--- src/rtl/writeback_stage_pkg.sv ---
// Shared widths and the WB control bundle used by the EX/MEM and MEM/WB pipeline registers.
package writeback_stage_pkg;

  localparam int WB_DATA_WIDTH    = 16;
  localparam int WB_ADDRESS_WIDTH = 3;
  localparam int WB_COUNT_WIDTH   = 16;

  // Field order is fixed: {reg_write, mem_to_reg}.
  typedef struct packed {
    logic reg_write;
    logic mem_to_reg;
  } wb_ctrl_t;

  function automatic wb_ctrl_t pack_wb_ctrl(input logic reg_write, input logic mem_to_reg);
    wb_ctrl_t c;
    c.reg_write  = reg_write;
    c.mem_to_reg = mem_to_reg;
    return c;
  endfunction

endpackage

--- src/rtl/writeback_stage_bypass_mux.sv ---
// Forwards the in-flight register file write to one decode read port.
module writeback_stage_bypass_mux
  import writeback_stage_pkg::*;
#(
  parameter int data_width    = WB_DATA_WIDTH,
  parameter int address_width = WB_ADDRESS_WIDTH
) (
  input  logic                     write_enable,
  input  logic [address_width-1:0] write_address,
  input  logic [data_width-1:0]    write_data,
  input  logic [address_width-1:0] read_address,
  input  logic [data_width-1:0]    read_data,
  output logic [data_width-1:0]    bypass_data
);

  logic hit;

  assign hit         = write_enable && (write_address == read_address);
  assign bypass_data = hit ? write_data : read_data;

endmodule

--- src/rtl/writeback_stage.sv ---
// MEM/WB pipeline register, register file write port, decode bypass and retired-instruction counter.
module writeback_stage
  import writeback_stage_pkg::*;
#(
  parameter int data_width    = WB_DATA_WIDTH,
  parameter int address_width = WB_ADDRESS_WIDTH,
  parameter int count_width   = WB_COUNT_WIDTH
) (
  input  logic                     clk,
  input  logic                     rst_n,
  input  logic                     in_valid,
  input  logic                     stall,
  input  logic                     flush,
  input  logic                     in_reg_write,
  input  logic                     in_mem_to_reg,
  input  logic [data_width-1:0]    in_alu_result,
  input  logic [data_width-1:0]    in_mem_data,
  input  logic [address_width-1:0] in_dest,
  input  logic [address_width-1:0] read_address1,
  input  logic [address_width-1:0] read_address2,
  input  logic [data_width-1:0]    read_data1,
  input  logic [data_width-1:0]    read_data2,
  output logic                     write_enable,
  output logic [data_width-1:0]    write_data,
  output logic [address_width-1:0] write_address,
  output logic [data_width-1:0]    bypass_data1,
  output logic [data_width-1:0]    bypass_data2,
  output logic [count_width-1:0]   retired_count
);

  logic                     wb_valid_q,  wb_valid_d;
  wb_ctrl_t                 wb_ctrl_q,   wb_ctrl_d;
  logic [data_width-1:0]    wb_alu_q,    wb_alu_d;
  logic [data_width-1:0]    wb_mem_q,    wb_mem_d;
  logic [address_width-1:0] wb_dest_q,   wb_dest_d;
  logic [count_width-1:0]   retired_q,   retired_d;
  logic                     retire;

  // Flush only clears the valid bit; the payload is don't-care once invalid.
  always_comb begin
    wb_valid_d = wb_valid_q;
    wb_ctrl_d  = wb_ctrl_q;
    wb_alu_d   = wb_alu_q;
    wb_mem_d   = wb_mem_q;
    wb_dest_d  = wb_dest_q;
    if (flush) begin
      wb_valid_d = 1'b0;
    end else if (!stall) begin
      wb_valid_d = in_valid;
      wb_ctrl_d  = pack_wb_ctrl(in_reg_write, in_mem_to_reg);
      wb_alu_d   = in_alu_result;
      wb_mem_d   = in_mem_data;
      wb_dest_d  = in_dest;
    end
  end

  assign retire = wb_valid_q && !stall && !flush;

  always_comb begin
    retired_d = retired_q;
    if (retire) retired_d = retired_q + count_width'(1);
  end

  always_ff @(posedge clk or negedge rst_n) begin
    if (!rst_n) begin
      wb_valid_q <= 1'b0;
      wb_ctrl_q  <= '0;
      wb_alu_q   <= '0;
      wb_mem_q   <= '0;
      wb_dest_q  <= '0;
      retired_q  <= '0;
    end else begin
      wb_valid_q <= wb_valid_d;
      wb_ctrl_q  <= wb_ctrl_d;
      wb_alu_q   <= wb_alu_d;
      wb_mem_q   <= wb_mem_d;
      wb_dest_q  <= wb_dest_d;
      retired_q  <= retired_d;
    end
  end

  // A stalled cycle is re-presented later, so suppressing the strobe avoids a double commit.
  assign write_enable  = wb_valid_q & wb_ctrl_q.reg_write & ~stall;
  assign write_data    = wb_ctrl_q.mem_to_reg ? wb_mem_q : wb_alu_q;
  assign write_address = wb_dest_q;
  assign retired_count = retired_q;

  writeback_stage_bypass_mux #(
    .data_width    (data_width),
    .address_width (address_width)
  ) u_bypass1 (
    .write_enable  (write_enable),
    .write_address (write_address),
    .write_data    (write_data),
    .read_address  (read_address1),
    .read_data     (read_data1),
    .bypass_data   (bypass_data1)
  );

  writeback_stage_bypass_mux #(
    .data_width    (data_width),
    .address_width (address_width)
  ) u_bypass2 (
    .write_enable  (write_enable),
    .write_address (write_address),
    .write_data    (write_data),
    .read_address  (read_address2),
    .read_data     (read_data2),
    .bypass_data   (bypass_data2)
  );

endmodule
--- config.mk ---
export PLATFORM = asap7
export DESIGN_NAME = writeback_stage
export DESIGN_NICKNAME = d
export VERILOG_FILES = /design/src/rtl/writeback_stage_pkg.sv /design/src/rtl/writeback_stage_bypass_mux.sv /design/src/rtl/writeback_stage.sv
export SDC_FILE = /design/constraint.sdc
export NUM_CORES = 1
export LEC_CHECK = 0
export BUFFER_PORTS_ARGS = -buffer_cell BUFx2_ASAP7_75t_R
export CORE_AREA = 1 1 7.8 14.6
export CORNER = BC
export CTS_CLUSTER_DIAMETER = 8
export DETAILED_ROUTE_END_ITERATION = 8
export DIE_AREA = 0 0 8.8 15.6
export PLACE_DENSITY_LB_ADDON = 0.25
export RECOVER_POWER = 50
export SYNTH_ARGS = -nofsm -noshare
export SYNTH_HDL_FRONTEND = slang
export SYNTH_SLANG_ARGS = --single-unit
export TNS_END_PERCENT = 1
--- constraint.sdc ---
# times in ps, capacitances in fF
create_clock -name clk -period 204 [get_ports clk]
set_input_delay 30.6 -clock clk [delete_from_list [all_inputs] [get_ports clk]]
set_output_delay 30.6 -clock clk [all_outputs]
set_load 5 [all_outputs]
==> flow_metrics.env, run 1 <==
export IMPL_status="finished, violations left"
export IMPL_violations="negative setup slack"
export IMPL_drc=0
export IMPL_grt_overflow_total=0
export IMPL_ir_worst_vdd_mv=5.02
export IMPL_wl_per_cell_um=1.50
export IMPL_synth_top_area_share=0.464
export IMPL_rrSetupSlack_ps=10
export IMPL_initial_core_util=0.484
export IMPL_final_setup_skew_ps=2.78
export IMPL_final_common_cell="BUFx2"
export IMPL_viasPerCell=5.45
export IMPL_power_leakage_nw=33.6
export IMPL_port_buffers=147
export IMPL_grt_start_max_net_pins=55
export IMPL_post_place_ws_ps=-3.80
export IMPL_die_area_um2=137
export IMPL_cts_sinks=54
export IMPL_clockRootBuffer="BUFx4"
export IMPL_endpoint="bypass_data1[15]"
export IMPL_final_cells=680
export IMPL_clock_power_share=0.180
export IMPL_yosys_area_top_type="DFFASRHQNx1"
export IMPL_place_gp_congestion=0.544
export IMPL_hold_class="in2reg"
export IMPL_cp_end_kind="output pin"
export IMPL_tightest_slew_ps=184
export IMPL_netlist_area_um2=44.1
export IMPL_drv_slew=0
export IMPL_avgSynthCellArea_um2=0.135
export IMPL_arrival_ps=231
export IMPL_seqPwrFrac=0.371
export IMPL_drt_initial_drc_count=62
export IMPL_power_density_nw_per_um2=18400
export IMPL_fin_nets=659
export IMPL_timing_final_crit_share=1.28
export IMPL_rows=50
export IMPL_synth_seq_cells=54
export IMPL_grt_pass1_wl_um=1660
export IMPL_final_area_um2=66.2
export IMPL_fin_ws_ps=-57.2
export IMPL_cts_path_max_buffers=2
export IMPL_path_max_fanout=26
export IMPL_p_switching_mw=0.464
export IMPL_pin_count=148
export IMPL_start_kind="flip-flop"
export IMPL_yosys_warnings=1
export IMPL_max_freq_ghz=3.83
export IMPL_cts_tree="done"
export IMPL_layout_drive_gt1_share=0.474
export IMPL_hold_ws_ps=4.01
export IMPL_synthToLayoutAreaGrowth_pct=50.0
export IMPL_drt_total_wl_um=1020
export IMPL_rr_worst_depth=5
export IMPL_switching_share=0.382
export IMPL_gr_usage_all_layers=0.0929
export IMPL_setup_viol=48
export IMPL_placed_cells=633
export IMPL_final_cell_mix="141 x BUFx2, 70 x NOR2x1, 68 x AO21x1, 58 x BUFx3"
export IMPL_multi_input_area_um2=21.1
export IMPL_rr_startpoint="wb_valid_q$_DFFE_PN0P_"
export IMPL_ys_seq_area_frac=0.464
export IMPL_maxCapViolations=0
export IMPL_p_comb_frac=0.449
export IMPL_relSlewSlack=0.425
export IMPL_worstPathRequired_ps=173
export IMPL_fp_dieW_um=8.80
export IMPL_num_antenna_cells=0
export IMPL_seq_area_um2=20.5
export IMPL_hpwl_um=782
export IMPL_hold_viol=0
export IMPL_htree_levels=2
export IMPL_core_area_um2=91.1
export IMPL_path_class="reg2out"
export IMPL_layout_min_cycle_time_ps=261
export IMPL_yosysUniqueCellTypes=17
export IMPL_place_area_um2=61.1
export IMPL_vias=3704
export IMPL_clkLatencyLatePin_ps=45
export IMPL_cts_made_buffers=5
export IMPL_wl_m3_um=483
export IMPL_synth_area_leaders="DFFASRHQNx1 46%, AO21x1 17%, NOR2x1 14%"
export IMPL_clk_pin_slew_worst_paths_ps=23
export IMPL_p_int_mw=0.752
export IMPL_nFillCells=478
export IMPL_cp_startpoint="write_address[0]$_DFFE_PN0P_"
export IMPL_drtAntennaViolNets=0
export IMPL_grt_pass1_vias=3689
export IMPL_die_h_um=15.6
export IMPL_first_pass_iters=3
export IMPL_syn_inst=328
export IMPL_wl_m4_um=142
export IMPL_r2r_end="retired_count[15]$_DFFE_PN0P_"
export IMPL_rsz0062_at_grt="yes"
export IMPL_wl_m2_um=342
cell type report:
type,count,share of cell area
clock inverter,2,0.00595
tap,100,0.0441
multi-input combinational,218,0.319
inverter,39,0.0258
timing repair buffer,207,0.250
tie,54,0.0357
clock buffer,6,0.0104
sequential,54,0.309
cell usage after synthesis:
master / n
OAI21x1: 3
DFFASRHQNx1: 54
TIEHIx1: 1
AND2x2: 19
AO21x1: 84
XNOR2x2: 17
INVx1: 39
OR2x2: 2
BUFx2: 16
NOR2x1: 72
OR5x1: 1
XNOR2x1: 2
OR3x1: 7
OR4x1: 7
NAND2x1: 1
OR3x2: 1
OA21x2: 2
worst min path at each step:
| stage | from | endpoint | slack, ps | depth (start not counted) |
|---|---|---|---|---|
| final | flush | wb_valid_q$_DFFE_PN0P_ | 4 | 3 |
| after global routing | flush | wb_valid_q$_DFFE_PN0P_ | 3 | 3 |
| after CTS | flush | wb_valid_q$_DFFE_PN0P_ | 4 | 3 |
| after detailed placement | in_alu_result[15] | wb_alu_q[15]$_DFFE_PN0P_ | 45 | 2 |
| after global placement | in_alu_result[1] | wb_alu_q[1]$_DFFE_PN0P_ | 45 | 2 |
| after floorplan | rst_n | retired_count[0]$_DFFE_PN0P_ | 14 | 0 |
flip-flops by register name, indices dropped and copies added, names as in the netlist:
register and cells:
wb_valid_q 1, wb_alu_q 16, retired_count 16, wb_mem_q 16, write_address 3, wb_ctrl_q 2
power groups by stage:
stage / clock network [mW] / registers, mW / logic [mW]
after global placement: 0 / 0.460 / 0.503
after CTS: 0.225 / 0.451 / 0.548
after global routing: 0.237 / 0.455 / 0.566
final: 0.219 / 0.452 / 0.546
after floorplan: 0 / 0.456 / 0.355
after detailed placement: 0 / 0.461 / 0.506
routing by layer:
metal,share of wire,global-route usage
M2,0.33,0.187
M4,0.14,0.0433
M7,0,0
M6,0,0
M5,0.052,0.0359
M3,0.47,0.189
through the flow:
stage / total power [mW] / utilization / TNS, ps
CTS: 1.22 / 0.728 / -1701
floorplan: 0.811 / - / -17.4
global placement: 0.963 / 0.671 / -6.74
detailed placement: 0.966 / 0.671 / -47.3
global route: 1.26 / 0.726 / -1995
finish: 1.22 / 0.726 / -1736
cells by family after synthesis:
logic type                synth area share
xor gates and xnor gates            0.0697
other                             0.000991
AOI/OAI and AO/OA                    0.179
buffers and inverters               0.0651
and+or+nand+nor                      0.221
DFF                                  0.464
critical path: stages, from the launching register on:
cell and delay, ps:
DFFASRHQNx1 53, XNOR2x2 28, OR4x1 29, BUFx10 23, NOR2x1 12, AO21x1 13
BUFx3 17
repair_timing:
action,4_1_cts,5_1_grt
endpoints found under the hold margin,38,0
setup buffers,0,0
gates resized for setup,75,3
pin swaps,6,2
hold buffers,37,0
setup endpoints to repair,48,48
cloned,2,0
(Power assumes the default switching activity.)
==> run 2, diff against run 1 <==
--- a/config.mk
+++ b/config.mk
@@ -6,11 +6,11 @@
 export NUM_CORES = 1
 export LEC_CHECK = 0
 export BUFFER_PORTS_ARGS = -buffer_cell BUFx2_ASAP7_75t_R
-export CORE_AREA = 1 1 7.8 14.6
+export CORE_AREA = 1 1 12 9.5
 export CORNER = BC
 export CTS_CLUSTER_DIAMETER = 8
 export DETAILED_ROUTE_END_ITERATION = 8
-export DIE_AREA = 0 0 8.8 15.6
+export DIE_AREA = 0 0 13 10.5
 export PLACE_DENSITY_LB_ADDON = 0.25
 export RECOVER_POWER = 50
 export SYNTH_ARGS = -nofsm -noshare
==> run 2 against run 1 <==
  * The flow still finishes with violations (negative setup slack)
  * Setup slack improved by 6.7 ps
  * First-iteration DRC count increased by 29%
  * Clock power increased by 20%
  * Via count increased by 1.5%
  * Sequential power about the same
  * Register-to-register slack improved by 2 ps
  * Die area decreased by 0.57%
==> flow_metrics.env, run 2 (synthesis results as in run 1) <==
export IMPL_synthToLayoutAreaGrowth_pct=47.7
export IMPL_final_area_um2=65.2
export IMPL_drt_initial_drc_count=80
export IMPL_die_area_um2=137
export IMPL_cts_path_max_buffers=2
export IMPL_tightest_slew_ps=172
export IMPL_cp_end_kind="output pin"
export IMPL_final_setup_skew_ps=3.58
export IMPL_hold_viol=0
export IMPL_viasPerCell=5.90
export IMPL_place_area_um2=59.7
export IMPL_layout_min_cycle_time_ps=254
export IMPL_fin_nets=654
export IMPL_postCtsSetupBuffers=0
export IMPL_layout_drive_gt1_share=0.482
export IMPL_nFillCells=457
export IMPL_post_place_ws_ps=-1.45
export IMPL_setup_viol=48
export IMPL_switching_share=0.372
export IMPL_start_kind="flip-flop"
export IMPL_initial_core_util=0.481
export IMPL_grt_pass1_wl_um=1690
export IMPL_grt_use_m3=0.172
export IMPL_drc=0
export IMPL_grtUsagem4=0.0296
export IMPL_fp_dieW_um=13
export IMPL_cts_sinks=54
export IMPL_rows=31
export IMPL_cp_startpoint="write_address[2]$_DFFE_PN0P_"
export IMPL_cts_tree="done"
export IMPL_maxCapViolations=0
export IMPL_final_cell_mix="140 x BUFx2, 69 x NOR2x1, 68 x AO21x1, 54 x DFFASRHQNx1, 54 x TIEHIx1"
export IMPL_port_buffers=147
export IMPL_path_class="reg2out"
export IMPL_use_m2=0.231
export IMPL_timing_final_crit_share=1.25
export IMPL_rsz0062_at_grt="yes"
export IMPL_power_leakage_nw=33.2
export IMPL_hold_start="flush"
export IMPL_hpwl_um=850
export IMPL_gr_usage_all_layers=0.0941
export IMPL_rr_startpoint="wb_valid_q$_DFFE_PN0P_"
export IMPL_die_h_um=10.5
export IMPL_status="finished, violations left"
export IMPL_core_area_um2=91.8
export IMPL_place_gp_congestion=0.567
export IMPL_p_switching_mw=0.477
export IMPL_seqPwrFrac=0.353
export IMPL_ir_worst_vdd_mv=7.24
export IMPL_top_usage_layer="M2"
export IMPL_pin_count=148
export IMPL_htree_levels=2
export IMPL_arrival_ps=224
export IMPL_relSlewSlack=0.463
export IMPL_clkLatencyLatePin_ps=45
export IMPL_grt_pass1_vias=3705
export IMPL_multi_input_area_um2=21.2
export IMPL_drtAntennaViolNets=0
export IMPL_hold_class="in2reg"
export IMPL_num_antenna_cells=0
export IMPL_grt_overflow_total=0
export IMPL_power_density_nw_per_um2=19600
export IMPL_max_freq_ghz=3.93
export IMPL_clock_power_share=0.204
export IMPL_first_pass_iters=2
export IMPL_drv_slew=0
export IMPL_clockRootBuffer="BUFx4"
export IMPL_clk_pin_slew_worst_paths_ps=23
export IMPL_violations="negative setup slack"
export IMPL_path_max_fanout=32
export IMPL_vias=3760
export IMPL_cts_made_buffers=5
export IMPL_grt_start_max_net_pins=50
export IMPL_seq_area_um2=20.5
export IMPL_fin_ws_ps=-50.5
export IMPL_p_comb_frac=0.443
export IMPL_wl_per_cell_um=1.68
export IMPL_p_int_mw=0.804
export IMPL_final_common_cell="BUFx2"
export IMPL_worstPathRequired_ps=173
export IMPL_drt_total_wl_um=1070
## run 2: changes by cell type in the layout (fill, tap and decap cells not counted), sizes merged
cell / delta
BUF: -4
INV: -1
## run 2: worst paths after layout
kind                                                  to  slack, ps  cells after the start
setup / recovery                        bypass_data1[10]        -50                      6
hold / removal                    wb_valid_q$_DFFE_PN0P_          7                      3
setup reg to reg           retired_count[15]$_DFFE_PN0P_         11                      5
max in group asynchronous        wb_mem_q[7]$_DFFE_PN0P_        116                      3
hold reg to reg            retired_count[13]$_DFFE_PN0P_         48                      2
min in group asynchronous        wb_mem_q[8]$_DFFE_PN0P_         10                      2
## run 2: layer usage
layer,up-vias,wire length [um]
M6,0,0
M4,62,148
M2,1952,408
M7,-,0
M5,0,55
M1,1477,-
M3,269,460
## run 2: cell type report
| class | count | share of cell area |
|---|---|---|
| sequential | 54 | 0.314 |
| multi-input combinational | 218 | 0.325 |
| timing repair buffer | 202 | 0.250 |
| tie | 54 | 0.0362 |
| clock buffer | 7 | 0.0150 |
| inverter | 39 | 0.0275 |
| clock inverter | 1 | 0.00492 |
| tap | 62 | 0.0277 |
## run 2: metrics by stage
step                hold slack [ps]  cells  utilization  setup TNS [ps]  total power, mW
floorplan                      13.7    381            -           -17.4            0.811
global placement               45.2    592        0.650               0            0.967
detailed placement             45.6    592        0.650           -17.3            0.973
CTS                            6.12    637        0.708           -1567             1.27
global route                   4.53    637        0.710           -1869             1.32
finish                         6.57    637        0.710           -1607             1.28
## run 2: timing repair
item                                    4_1_cts  5_1_grt
resized for setup                            73       15
endpoints found under the hold margin        37        0
endpoints found under the setup margin       48       48
hold buffers                                 37        0
pin swaps                                     4        2
## run 2: critical path, cell delays in order (launching register included)
cell and delay [ps]:
DFFASRHQNx1 51, XNOR2x2 28, OR4x1 28, BUFx10 22
NOR2x1 11, AO21x1 13, BUFx3 16
## run 2: power groups by stage
stage	Clock, mW	Combinational (mW)	Sequential [mW]
2_1_floorplan	0	0.355	0.456
3_3_place_gp	0	0.507	0.459
3_5_place_dp	0	0.512	0.461
6_report	0.262	0.567	0.451
5_1_grt	0.276	0.588	0.456
4_1_cts	0.265	0.559	0.451
